**src/rtl/sram_stream_uart_tx.sv**
```systemverilog
// sram_stream_uart_tx: small byte FIFO feeding an 8N1 UART transmitter, with in_ready back-pressure to the upstream sweep.
module sram_stream_uart_tx #(
    parameter int CLKS_PER_BIT = 104,
    parameter int FIFO_AW      = 2
) (
    input  logic       clk,
    input  logic       rst,
    input  logic [7:0] in_data,
    input  logic       in_valid,
    output logic       in_ready,
    output logic       tx,
    output logic       busy
);
    localparam int CW    = $clog2(CLKS_PER_BIT);
    localparam int DEPTH = 1 << FIFO_AW;
    typedef enum logic [1:0] {IDLE, START, DATA, STOP} state_t;
    state_t             state_q, state_d;
    logic [CW-1:0]      cnt_q, cnt_d;
    logic [2:0]         idx_q, idx_d;
    logic [7:0]         shift_q, shift_d;
    logic               tx_q, tx_d;
    logic [FIFO_AW-1:0] wptr_q, wptr_d, rptr_q, rptr_d;
    logic [FIFO_AW:0]   count_q, count_d;
    logic [7:0]         mem_q [DEPTH];
    logic               push, pop, bit_end, has_data;
    assign has_data = count_q != '0;
    assign in_ready = count_q != (FIFO_AW+1)'(DEPTH);
    assign push     = in_valid & in_ready;
    assign bit_end  = cnt_q == CW'(CLKS_PER_BIT - 1);
    assign tx       = tx_q;
    assign busy     = (state_q != IDLE) | has_data;
    always_comb begin
        state_d = state_q;
        cnt_d   = bit_end ? '0 : cnt_q + 1'b1;
        idx_d   = idx_q;
        shift_d = shift_q;
        tx_d    = tx_q;
        pop     = 1'b0;
        case (state_q)
            IDLE: begin
                cnt_d = '0;
                if (has_data) begin
                    pop     = 1'b1;
                    shift_d = mem_q[rptr_q];
                    tx_d    = 1'b0;
                    state_d = START;
                end
            end
            START: if (bit_end) begin
                state_d = DATA;
                idx_d   = '0;
                tx_d    = shift_q[0];
            end
            DATA: if (bit_end) begin
                if (idx_q == 3'd7) begin
                    state_d = STOP;
                    tx_d    = 1'b1;
                end else begin
                    idx_d   = idx_q + 3'd1;
                    shift_d = {1'b0, shift_q[7:1]};
                    tx_d    = shift_q[1];
                end
            end
            STOP: if (bit_end) begin
                // next queued byte starts immediately so frames stay contiguous
                if (has_data) begin
                    pop     = 1'b1;
                    shift_d = mem_q[rptr_q];
                    tx_d    = 1'b0;
                    state_d = START;
                end else begin
                    state_d = IDLE;
                end
            end
            default: state_d = IDLE;
        endcase
        wptr_d  = wptr_q + FIFO_AW'(push);
        rptr_d  = rptr_q + FIFO_AW'(pop);
        count_d = count_q + (FIFO_AW+1)'(push) - (FIFO_AW+1)'(pop);
    end
    always_ff @(posedge clk or negedge rst) begin
        if (!rst) begin
            state_q <= IDLE;
            cnt_q   <= '0;
            idx_q   <= '0;
            shift_q <= '0;
            tx_q    <= 1'b1;
            wptr_q  <= '0;
            rptr_q  <= '0;
            count_q <= '0;
        end else begin
            state_q <= state_d;
            cnt_q   <= cnt_d;
            idx_q   <= idx_d;
            shift_q <= shift_d;
            tx_q    <= tx_d;
            wptr_q  <= wptr_d;
            rptr_q  <= rptr_d;
            count_q <= count_d;
        end
    end
    always_ff @(posedge clk) begin
        if (push) mem_q[wptr_q] <= in_data;
    end
endmodule

```
**config.mk**
```make
export PLATFORM = ihp-sg13g2
export DESIGN_NAME = sram_stream_uart_tx
export DESIGN_NICKNAME = d
export VERILOG_FILES = /design/src/rtl/sram_stream_uart_tx.sv
export SDC_FILE = /design/constraint.sdc
export NUM_CORES = 1
export LEC_CHECK = 0
export ABC_AREA = 1
export ABC_CLOCK_PERIOD_IN_PS = 1000
export BUFFER_PORTS_ARGS = -buffer_cell sg13g2_buf_2
export CAP_MARGIN = 20
export CELL_PAD_IN_SITES_DETAIL_PLACEMENT = 1
export CELL_PAD_IN_SITES_GLOBAL_PLACEMENT = 1
export CORE_MARGIN = 24
export CORE_UTILIZATION = 43
export DETAILED_ROUTE_END_ITERATION = 8
export PLACE_DENSITY_LB_ADDON = 0.1
export SLEW_MARGIN = 20
export SYNTH_ARGS = -nofsm -noshare
export SYNTH_HDL_FRONTEND = slang
export SYNTH_SLANG_ARGS = --single-unit
```
**constraint.sdc**
```tcl
create_clock -name clk -period 1 [get_ports clk]
set_input_delay 0.2 -clock clk [delete_from_list [all_inputs] [get_ports clk]]
set_output_delay 0.2 -clock clk [all_outputs]
set_load 0.05 [all_outputs]
```
# Yosys cells after proc, flatten, opt, wreduce, memory -nomap -nowiden
# Memory sizes are Yosys's and may differ from the RTL's.
# Cells that the tools add are included.
# W data, S select, Z words.
[totals] regBits=28 latchBits=0 mem_bits_rw=32 rom_bits=0 input_bits=11 out_inout_bits=3 elab_cells=67 memories=1
[op_classes] add_sub_neg=6 mul=0 div_mod_pow=0 n_lt_le_gt_ge=0 n_eq_ne=12 n_shift=0 muxes=29 bitwise_logic=2 reduce_logical=9
[mem_list] name="mem_q" depth=4 word_bits=8 read_ports=1 rd_ports_with_merged_regs=0 write_ports=1 line_no="24" source="logic [7:0] mem_q [DEPTH];"
[ops] operator="$mux W8" n=4
[ops] operator="$pmux W8 S3" n=1
[ops] operator="$mux W7" n=2
[ops] operator="$ne A2 B2 Y1 const B" n=6
[ops] operator="$mux W1" n=10
[ops] operator="$mux W2" n=5
[ops] operator="$mux W3" n=3
[ops] operator="$pmux W2 S4" n=1
[ops] operator="$reduce_and A4 Y1" n=2
[ops] operator="$add A7 B1 Y7 const B" n=1
[ops] operator="$eq A7 B7 Y1 const B" n=1
[ops] operator="$pmux W3 S2" n=1
[ops] operator="$reduce_bool A3 Y1" n=2
[ops] operator="$reduce_and A5 Y1" n=1
[ops] operator="$add A2 B1 Y2" n=2
[ops] operator="$eq A2 B2 Y1 const B" n=2
[ops] operator="$pmux W1 S4" n=1
[ops] operator="$reduce_bool A2 Y1" n=2
[ops] operator="$add A3 B1 Y3" n=1
[ops] operator="$add A3 B1 Y3 const B" n=1
[ops] operator="$eq A3 B3 Y1 const B" n=1
[ops] operator="$ne A3 B3 Y1 const B" n=1
[ops] operator="$reduce_and A3 Y1" n=1
[ops] operator="$sub A3 B1 Y3" n=1
[ops] operator="other kinds (5)" n=5

# Depth between registers and ports, before layout
# Gate-level depths: netlist of run 1.
[depth] depth_word=5 mapped_depth=12 mapped_depth_nobuf=12

# Least setup slack after synthesis of run 1
# No wires, ideal clock.
[synth_path] path_type="register to register" from="register count_q[1]" to="register count_q[2]" setup_time_ps=118 arrival_time_ps=1328 path_slack_ps=-446 stages_incl_launch_ff=10 path_buffers=0 synth_period_minus_slack_ps=1446 path_cell_list="dfrbpq_1 inv_1 nand3_1 nand2_1 nand3_1 xnor2_1 nand2_2 nand2_2 nand2_2 nand2_1"
[synth_between] word_cells_on_any_way=8
[synth_rtl] element="from (decl)" line_no="23" source="logic [FIFO_AW:0] count_q, count_d;"
[synth_rtl] element="from (signal assigned)" line_no="99" source="count_q <= count_d;"
[synth_rtl] element="$ne A3 B3 Y1" line_no="27" source="assign in_ready = count_q != (FIFO_AW+1)'(DEPTH);"
[synth_rtl] element="via in_ready" line_no="10" source="output logic in_ready,"
[synth_rtl] element="$and A1 B1 Y1" line_no="28" source="assign push = in_valid & in_ready;"
[synth_rtl] element="$add A3 B1 Y3" line_no="79" source="count_d = count_q + (FIFO_AW+1)'(push) - (FIFO_AW+1)'(pop);"
[synth_rtl] element="$sub A3 B1 Y3" line_no="79"
[synth_rtl] element="via count_d[2]" line_no="23"
# The timed path passes the listed nets, and every way through them passes these cells.
# A chain may end at the register's enable or synchronous reset.

# Worst setup path in the final report of run 1
[layout_path] from="register count_q[1]" to="output busy"
[layout_between] elab_chain_cells=2
[layout_lines] element="$reduce_bool A3 Y1" line_no="26" source="assign has_data = count_q != '0;"
[layout_lines] element="$or A1 B1 Y1" line_no="31" source="assign busy = (state_q != IDLE) | has_data;"
[layout_lines] element="to (decl)" line_no="12" source="output logic busy"
# No other way between the ends.

==> results of run 1 <==
cells by family (layout without fill, tap and decap cells):
family                    after synthesis  count (layout)  synth area share [%]
and+or+nand+nor                       116             116                  18.1
AOI/OAI and AO/OA                      89              89                  15.9
buffers and inverters                  53             168                  6.44
xor gates and xnor gates                8               8                  2.24
other                                   1              32                 0.140
muxes                                   1               1                 0.350
DFF                                    60              60                  56.7
worst max-delay path: stages, from the launching register on:
cell and delay (ns):
dfrbpq_2 0.19, nor3_2 0.12, buf_2 0.11, nand2_2 0.05, buf_8 0.09
routing by layer:
metal | global-route usage [%] | part of all wire, %
Metal2 | 16.1 | 61
Metal3 | 8.08 | 37
Metal4 | 0 | 1.5
Metal5 | 0 | 0
power groups by stage:
stage	Sequential [W]	Clock (W)	Combinational, W
final	0.00443	0.00209	0.00155
after global routing	0.00448	0.00224	0.00172
after CTS	0.00441	0.00214	0.00133
after detailed placement	0.00443	0	0.00123
after global placement	0.00443	0	0.00118
after floorplan	0.00438	0	0.000887
registers in the layout, summed over array words and instances, names as in the netlist:
register	count
tx	1
idx_q	3
count_q	3
rptr_q	2
mem_q	32
cnt_q	7
wptr_q	2
state_q	2
shift_q	8
layout make-up:
type,count,share of cell area (%)
inverter,41,3.62
clock buffer,28,6.67
multi-input combinational,214,29.6
timing repair buffer,95,14.7
sequential,60,41.8
tie,32,3.28
clock inverter,4,0.308
worst min path at each step:
stage	slack [ns]	endpoint	cells past startpoint	start
CTS	0.08	mem_q[2][0]$_DFFE_PP_	3	in_data[0]
detailed placement	0.28	mem_q[2][6]$_DFFE_PP_	2	mem_q[2][6]$_DFFE_PP_
floorplan	0.26	cnt_q[0]$_DFF_PN0_	1	cnt_q[0]$_DFF_PN0_
global route	0.09	mem_q[2][0]$_DFFE_PP_	3	in_data[0]
global placement	0.27	wptr_q[0]$_DFF_PN0_	1	wptr_q[0]$_DFF_PN0_
finish	0.10	mem_q[2][0]$_DFFE_PP_	3	in_data[0]
repair_timing:
action	CTS	global route
endpoints found under the setup margin	48	53
gates resized for setup	43	60
setup buffers	9	8
pin swaps	15	12
layout by cell type, fill, tap and decap left out, types with 4 or more instances in the layout:
master,netlist,layout
buf_4,0,7
tiehi,1,32
nor2_1,30,13
a21oi_1,27,19
buf_8,1,29
nand2_2,8,26
buf_1,8,56
dfrbpq_1,60,51
nor2_2,1,18
nand2_1,45,27
xnor2_1,5,5
inv_1,40,35
a21oi_2,2,10
o21ai_1,58,58
nor3_1,8,5
inv_2,1,8
nor2b_1,9,8
dfrbpq_2,0,9
buf_2,3,30
nand2b_1,4,4
nand3_1,8,8
per-stage QoR:
step / setup slack (ns) / hold WS (ns) / area (um2) / TNS (ns) / total power, W
floorplan: -0.363 / 0.258 / 5460 / -7.57 / 0.00526
global placement: -0.0308 / 0.273 / 5980 / -0.198 / 0.00561
detailed placement: -0.0793 / 0.282 / 5980 / -1.49 / 0.00566
CTS: -0.122 / 0.0845 / 6720 / -0.432 / 0.00788
global route: -0.168 / 0.0889 / 7070 / -3.31 / 0.00844
finish: -0.101 / 0.101 / 7070 / -0.474 / 0.00806
==> impl_results.md, run 1 <==
- CTS tree: built
- Clock-pin slew reported for the worst setup and hold paths after clock tree synthesis: ~0.03 ns
- Total core area: between 10000 and 15000 um2
- Worst setup skew after layout: 0.00378 ns
- Final period demand of the worst path: 1.10 ns
- Clock buffers created by TritonCTS: 17
- Cell variety after synth: 26
- Detailed router's first-iteration violation count: 145
- Endpoint required time on the critical path: 0.80 ns
- Setup repair after global routing missed its margin: yes
- Total wirelength of the detailed-routed design: roughly 10000 um
- Hold-fix buffers, CTS: 0
- Commonest cells in the netlist: 60 x dfrbpq_1, 58 x o21ai_1, 45 x nand2_1
- Flop-to-flop setup slack: -0.05 ns
- Setup crit end: busy
- Net switching share of the total power: 22.1%
- Initial Util: 44.7%
- CP startpoint: count_q[1]$_DFF_PN0_
- Static leakage: 280 nW
- Port buffer count: 13
- Switching component of the power: 0.00178 W
- Area of combinational cells with multiple inputs: 2100 um2
- Seq cells post-synth: 60
- Total number of clock tree sinks: 60
- Maximum fanout along the worst path: 3
- Part of the total power dissipated in combinational logic: roughly a fifth
- Max Transition Viols Final: 0
- Hold violation total from the final report: 0
- Worst Setup End Kind: output port
- Final worst-path cycle share: 110%
- Vias: ~2500
- Die Footprint: around 25000 um2
- Pin count of the biggest net entering global routing: 17
- Final core occ: around three fifths
- Detailed Place HPWL: 7130 um
- Global-route wire length before repair: 15900 um
- Top cells by area in the synthesized netlist: dfrbpq_1 57%, o21ai_1 10%, nand2_1 6.3%, a21oi_1 4.7%, inv_1 4.2%
- Metal4 wire length: 154 um
- Most area-hungry cell type in the Yosys netlist: dfrbpq_1
- Clock latency of the later-clocked register in the worst-skew pair: roughly 0.33 ns
- Reg2Reg Depth: 8
- Critical path data arrival time: around 0.9 ns
- Worst setup path class: reg2out
- Max-capacitance violation count: 0
- Slew at the pin with the worst max-slew slack: 0.218 ns
- Number of endpoints failing setup at the final stage: 22
- Gp weighted congestion: about 0.44
- Path class of the lowest-slack min-delay path: in2reg
- Post-placement cell count: ~430
- Startpoint kind of the worst setup timing path: flop
- Die X: 158 um
- Share of cells above drive strength 1: 30.6%
- Mean Syn Cell Area: 15.8 um2
- Synthesized netlist cell count: ~330
- Antenna violations before repair: 0
- Vertical die dimension: about 160 um
- Io pins: 14
- Ratio of routed vias to standard cells: about 5.3
- Largest vdd supply drop: between 10000 and 15000 uV
- Clock tree root driver cell: buf_4
- Critical R2R Launch: count_q[1]$_DFF_PN0_
- Antenna viol nets, final: 0
- Post-layout instance count excluding filler cells: roughly 470
- Total length of routed Metal3 wires: 3720 um
- Post-Synthesis Cell Area: roughly 5200 um2
- Most instantiated library cell after synthesis: dfrbpq_1
- Std-Cell Rows: 28
- Number of max-fanout violations in the final report: 1
- GRT Resource Usage Total: 5.81%
- Worst Slack Setup Final: -0.101 ns
- Clock network power share: between 20% and 30%
- Failing checks: fanout limit, setup timing
- Highest attainable clock frequency: 0.908 GHz
- Total grt overflow: 0
- Filler Cell Count: 777
- Power per Cell Area: roughly 1100 nW/um2
- Main synth FF type: dfrbpq_1
- Area delta synth->final: 36.5%
- Internal power component: roughly 0.0063 W
- Outcome: complete, but fails checks
- Wire length on Metal2: 6110 um
- Final #Nets: 472
- Well tap count: 0
- Antenna cells: 0
- Fraction of the yosys area taken by sequential cells: 56.7%
- Yosys synthesis warning count: 1
- Count of TritonRoute iterations in the first routing pass: 4
- Share of total power in sequential cells: 54.9%
- Footprint of the flip-flops and latches: 2960 um2
- Routed wirelength normalized by instance count: between 20 and 25 um
- Area share of the largest cell type after synthesis: between 50% and 60%
- Via count of the first global-routing pass: approximately 2700
- Residual DRC count: 0
- Worst slew margin relative to its limit: 91.3%
- Max clock buf depth: 2
- Critical register-to-register path endpoint: count_q[1]$_DFF_PN0_
- H-tree depth: 4
Note: power is estimated with default switching activity, not from simulation.
==> run 2, diff against run 1 <==
Settings changed: RECOVER_POWER set to 25.
==> impl_results.md, run 2 (synthesis gave the netlist of run 1 again) <==
- Outcome: complete, but fails checks
- Failing checks: fanout limit, setup timing
- Register with the highest flop count: mem_q
- Clock-pin slew reported for the worst setup and hold paths after clock tree synthesis: 0.03 ns (about the same)
- Final core occ: 61.0% (about the same)
- Power per Cell Area: 1140 nW/um2 (about the same)
- Residual DRC count: 0 (unchanged)
- Via count of the first global-routing pass: 2681 (unchanged)
- Registers with the most flip-flops: mem_q (32), shift_q (8), cnt_q (7)
- Detailed router's first-iteration violation count: 143 (-1.4%)
- Critical path data arrival time: 0.90 ns (about the same)
- Total core area: 11600 um2 (unchanged)
- Antenna violations before repair: 0 (unchanged)
- Max Transition Viols Final: 0 (unchanged)
- Detailed Place HPWL: 7130 um (unchanged)
- Part of the total power dissipated in combinational logic: 19.2% (about the same)
- Total negative setup slack: -0.466 ns (+0.00768 ns)
- Static leakage: 280 nW (about the same)
- Series of cell instances along the critical path: nor3_2, buf_2, nand2_2, buf_8
- Worst Setup End Kind: output port
- Clock network power share: 25.9% (about the same)
- Endpoint required time on the critical path: 0.80 ns (about the same)
- Flip-flop count of the largest register, all copies and words added: 32 (unchanged)
- Largest vdd supply drop: 10500 uV (about the same)
- Gp weighted congestion: 0.443 (unchanged)
- Share of total power in sequential cells: 55.0% (about the same)
- Area delta synth->final: 36.4% (about the same)
- H-tree depth: 4 (unchanged)
- Biggest cell delay along the critical path: 0.19 ns (about the same)
- Worst Slack Setup Final: -0.101 ns (-0.0000550 ns)
- Total grt overflow: 0 (unchanged)
- Highest attainable clock frequency: 0.908 GHz (about the same)
- Share of cells above drive strength 1: 30.2% (-0.42 points)
- Ratio of routed vias to standard cells: 5.30 (-0.91%)
- Clock buffers created by TritonCTS: 17 (unchanged)
- Worst setup path class: reg2out
- Max stage delay cell, worst path: dfrbpq_2
- Port buffer count: 13 (unchanged)
- Total wirelength of the detailed-routed design: 9980 um (about the same)
- Setup repair after global routing missed its margin: yes
- Post-placement cell count: 426 (unchanged)
- Worst-case hold slack: 0.101 ns (+0.000503 ns)
- Switching component of the power: 0.00177 W (-0.32%)
- GRT Resource Usage Total: 5.81% (unchanged)
- Vias: 2512 (-0.91%)
- Commonest cells after routing, fill and taps aside: 58 x o21ai_1, 58 x buf_1, 51 x dfrbpq_1
- Internal power component: 0.00628 W (about the same)
- Global-route wire length before repair: 15900 um (unchanged)
- Final worst-path cycle share: 110% (about the same)
- Path class of the lowest-slack min-delay path: in2reg
- Max-capacitance violation count: 0 (unchanged)
- Number of endpoints failing setup at the final stage: 21 (-4.5%)
- Number of max-fanout violations in the final report: 1 (unchanged)
- Die Footprint: 24900 um2 (unchanged)
- Max clock buf depth: 2 (unchanged)
- CTS tree: built
- Vertical die dimension: 158 um (unchanged)
- Worst setup skew after layout: 0.00377 ns (-0.00000619 ns)
- Post-layout instance count excluding filler cells: 474 (unchanged)
- Well tap count: 0 (unchanged)
- Final period demand of the worst path: 1.10 ns (+0.0000550 ns)
- Antenna cells: 0 (unchanged)
- Slew at the pin with the worst max-slew slack: 0.252 ns (+0.0342 ns)
- Depth of the worst hold-timing path: 3 (unchanged)
- Clock tree root driver cell: buf_4
- Io pins: 14 (unchanged)
- Net switching share of the total power: 22.0% (-0.052 points)
- Total number of clock tree sinks: 60 (unchanged)
- Pin count of the biggest net entering global routing: 17 (unchanged)
- Reg2Reg Depth: 8 (unchanged)
- Antenna viol nets, final: 0 (unchanged)
- Die X: 158 um (unchanged)
- Startpoint kind of the worst setup timing path: flop
- Initial Util: 44.7% (unchanged)
- Std-Cell Rows: 28 (unchanged)
- Pwr Total: 0.00806 W (about the same)
- Final #Nets: 472 (unchanged)
- Count of TritonRoute iterations in the first routing pass: 4 (unchanged)
- Routed wirelength normalized by instance count: 21.1 um (about the same)
- Maximum fanout along the worst path: 3 (unchanged)
- Worst slew margin relative to its limit: 90.0% (-1.4 points)
- Hold violation total from the final report: 0 (unchanged)
- Clock latency of the later-clocked register in the worst-skew pair: 0.33 ns (about the same)
## run 2: cell count changes in the layout (fill, tap and decap cells not counted)
cell	previous run	this run
buf_1	56	58
buf_2	30	28
## run 2: path summary, 6_finish.rpt
kind / start / to / slack (ns)
min in group asynchronous: rst / shift_q[6]$_DFFE_PN0P_ / 0.21
max: count_q[1]$_DFF_PN0_ / busy / -0.10
min reg2reg: mem_q[0][0]$_DFFE_PP_ / mem_q[0][0]$_DFFE_PP_ / 0.29
min: in_data[0] / mem_q[2][0]$_DFFE_PP_ / 0.10
max in group asynchronous: rst / rptr_q[1]$_DFF_PN0_ / 0.47
max reg2reg: count_q[1]$_DFF_PN0_ / count_q[1]$_DFF_PN0_ / -0.05
## run 2: cell type report
class                           instances  area (um2)
Clock buffer                           28         472
Tie cell                               32         232
Sequential cell                        60        2960
Multi-Input combinational cell        214        2100
Fill cell                             778        4520
Clock inverter                          4        21.8
Timing Repair Buffer                   95        1030
Inverter                               41         256
## run 2: layer usage
| layer | track usage [%] | wire [um] | share of wire [%] |
|---|---|---|---|
| Metal2 | 16.1 | 6110 | 61 |
| Metal3 | 8.08 | 3710 | 37 |
| Metal4 | 0 | 164 | 1.6 |
| Metal5 | 0 | 0 | 0 |
## run 2: power groups by stage
| stage | sequential (W) | clock [W] | combinational (W) |
|---|---|---|---|
| 6_report | 0.00443 | 0.00209 | 0.00154 |
| 5_1_grt | 0.00448 | 0.00224 | 0.00172 |
| 4_1_cts | 0.00441 | 0.00214 | 0.00133 |
| 3_5_place_dp | 0.00443 | 0 | 0.00123 |
| 3_3_place_gp | 0.00443 | 0 | 0.00118 |
| 2_1_floorplan | 0.00438 | 0 | 0.000887 |
## run 2: through the flow
| stage | setup slack [ns] | instance area, um2 |
|---|---|---|
| global route | -0.168 | 7070 |
| global placement | -0.0308 | 5980 |
| CTS | -0.122 | 6720 |
| floorplan | -0.363 | 5460 |
| detailed placement | -0.0793 | 5980 |
| finish | -0.101 | 7070 |
## run 2: critical path: cells and delay by family, from the launching register on
kind / cells / cell delay, ns
buf+inv: 2 / 0.20
simple gates: 2 / 0.17
flops: 1 / 0.19
## run 2: repair_timing
item                                    CTS  global route
hold buffers                              0             0
gates cloned                              0             0
endpoints found under the setup margin   48            53
hold endpoints to repair                  0             0
setup buffers                             9             8
resized for setup                        43            60
pin swaps                                15            12
==> run 3, diff against run 2 <==
Settings changed: CTS_BUF_LIST set to sg13g2_buf_16.
==> impl_results.md, run 3 (synthesis gave the netlist of run 1 again) <==
- Std-Cell Rows: 28 (unchanged)
- Total wirelength of the detailed-routed design: 11100 um (+12%)
- Highest routed metal layer: Metal4
- Antenna cells: 0 (unchanged)
- Most common library cell in the layout ignoring fill and taps: o21ai_1
- Biggest cell delay along the critical path: 0.21 ns (+0.02 ns)
- Final core occ: 64.0% (+3.0 points)
- Startpoint kind of the worst setup timing path: flop
- Commonest cells after routing, fill and taps aside: 58 x o21ai_1, 52 x dfrbpq_1, 47 x inv_1
- Vertical die dimension: 158 um (unchanged)
- Worst-case setup slack after placement: -0.0793 ns (unchanged)
- CP startpoint: state_q[1]$_DFFE_PN0P_
- Count of TritonRoute iterations in the first routing pass: 4 (unchanged)
- Clock buffers created by TritonCTS: 17 (unchanged)
- Area delta synth->final: 43.0%
- Vias: 2586 (+2.9%)
- Worst setup path class: reg2reg
- Detailed router's first-iteration violation count: 143 (unchanged)
- Final period demand of the worst path: 1.09 ns (-0.00604 ns)
- Pin count of the biggest net entering global routing: 17 (unchanged)
- Number of endpoints failing setup at the final stage: 27 (+29%)
- Antenna violations before repair: 0 (unchanged)
- Setup repair after global routing missed its margin: yes
- Total length of routed Metal3 wires: 3840 um (+3.7%)
- Clock tree root driver cell: buf_16
- Power per Cell Area: 1290 nW/um2 (+13%)
- Residual DRC count: 0 (unchanged)
- Wire length on Metal2: 7150 um (+17%)
- Io pins: 14 (unchanged)
- Slew at the pin with the worst max-slew slack: 0.265 ns (+0.0128 ns)
- Endpoint required time on the critical path: 1.09 ns (+0.29 ns)
- Max-capacitance violation count: 0 (unchanged)
- Critical register-to-register path endpoint: count_q[2]$_DFF_PN0_
- Reg2Reg Depth: 10 (+2)
- Area of all placed cells without fillers: 7410 um2 (+4.9%)
- Antenna viol nets, final: 0 (unchanged)
- Critical R2R Launch: state_q[1]$_DFFE_PN0P_
- Detailed Place HPWL: 7130 um (unchanged)
- H-tree depth: 4 (unchanged)
- Series of cell instances along the critical path: xor2_1, nor2_2, buf_1, nand2_2, nand2_1, a21oi_2, nand2_2, nand2_2, nand2_2, nand2_2
- Endpoint with the worst hold slack: mem_q[0][0]$_DFFE_PP_
- Critical path data arrival time: 1.19 ns (+0.29 ns)
- Highest attainable clock frequency: 0.913 GHz (+0.55%)
- Max stage delay cell, worst path: dfrbpq_2
- Failing checks: fanout limit, setup timing
- Total grt overflow: 0 (unchanged)
- Total number of clock tree sinks: 60 (unchanged)
- Max Transition Viols Final: 0 (unchanged)
- Worst slew margin relative to its limit: 89.4% (-0.51 points)
- Path class of the lowest-slack min-delay path: in2reg
- Registers with the most flip-flops: mem_q (32), shift_q (8), cnt_q (7)
- Initial Util: 44.7% (unchanged)
- Most prevalent standard cell on the critical path: nand2_2
- Post-placement cell count: 426 (unchanged)
- Static leakage: 268 nW (-4.2%)
- Gp weighted congestion: 0.443 (unchanged)
- Hold violation total from the final report: 0 (unchanged)
- Routed wirelength normalized by instance count: 23.5 um (+12%)
- Standard cell area after detailed placement: 5980 um2 (unchanged)
- Port buffer count: 13 (unchanged)
- Worst-case hold slack: 0.225 ns (+0.124 ns)
- Worst setup skew after layout: 0.00881 ns (+0.00503 ns)
- Via count of the first global-routing pass: 2659 (-0.82%)
- Share of cells above drive strength 1: 29.6% (-0.57 points)
- Worst Setup End Kind: flop
- Outcome: complete, but fails checks
- Register with the highest flop count: mem_q
- Well tap count: 0 (unchanged)
- Global-route wire length before repair: 16200 um (+1.5%)
- Final #Nets: 471 (-0.21%)
- Largest vdd supply drop: 11500 uV (+9.6%)
- Post-layout instance count excluding filler cells: 473 (-0.21%)
- Die X: 158 um (unchanged)
- Depth of the worst hold-timing path: 3 (unchanged)
- Maximum fanout along the worst path: 3 (unchanged)
- Flip-flop count of the largest register, all copies and words added: 32 (unchanged)
- Clock-pin slew reported for the worst setup and hold paths after clock tree synthesis: 0.02 ns (about the same)
- Startpoint of the worst hold path: in_data[0]
- Worst Slack Setup Final: -0.0949 ns (+0.00604 ns)
- Die Footprint: 24900 um2 (unchanged)
- CTS tree: built
- Ratio of routed vias to standard cells: 5.47 (+3.2%)
- GRT Resource Usage Total: 5.93% (+0.12 points)
- Total core area: 11600 um2 (unchanged)
- Final worst-path cycle share: 109% (-0.60 points)
- Number of max-fanout violations in the final report: 1 (unchanged)
- Flop-to-flop setup slack: -0.09 ns (-0.04 ns)
- Metal4 wire length: 143 um (-13%)
- Clock latency of the later-clocked register in the worst-skew pair: 0.21 ns (-0.12 ns)
- Max clock buf depth: 2 (unchanged)
run 3: worst max-delay path by stage:
stage	end	slack [ns]	cells past startpoint
6_report	count_q[2]$_DFF_PN0_	-0.09	10
5_1_grt	count_q[1]$_DFF_PN0_	-0.16	7
2_1_floorplan	count_q[2]$_DFF_PN0_	-0.36	9
3_3_place_gp	mem_q[0][1]$_DFFE_PP_	-0.03	9
3_5_place_dp	mem_q[0][7]$_DFFE_PP_	-0.08	9
4_1_cts	busy	-0.05	4
run 3: critical path, delay by kind of cell, from the launching register on:
family	cells	cell delay [ns]
AOI/OAI and AO/OA	1	0.12
and+or+nand+nor	7	0.38
xor gates and xnor gates	1	0.17
DFF	1	0.21
buffers and inverters	1	0.08
run 3: final cells by class:
cell class / instances / area [um2]
tie cells: 32 / 232
clock inverters: 15 / 81.6
flip-flops and latches: 60 / 2950
clock buffers: 17 / 771
inverters: 41 / 254
repair buffers: 94 / 1030
fillers: 753 / 4170
multi-input cells: 214 / 2080
run 3: power breakdown:
part           internal, W  total (W)  switching (W)
Sequential         0.00419    0.00445       0.000263
Combinational     0.000767    0.00161       0.000844
Clock              0.00249    0.00346       0.000969
run 3: through the flow:
step	total power, W	setup TNS (ns)
final	0.00953	-0.807
after global routing	0.00989	-3.75
after CTS	0.00924	-0.136
after detailed placement	0.00566	-1.49
after global placement	0.00561	-0.198
after floorplan	0.00526	-7.57
run 3: what timing repair did:
action | CTS | global route
endpoints found under the setup margin | 48 | 53
gates resized for setup | 45 | 56
pin swaps | 12 | 10
setup buffers | 6 | 11
hold buffers | 0 | 0
endpoints found under the hold margin | 0 | 0
run 3: metal layers:
layer	track usage (%)	up-vias
Metal1	-	1361
Metal2	17.1	1189
Metal3	7.73	36
Metal4	0	0
Metal5	0	-
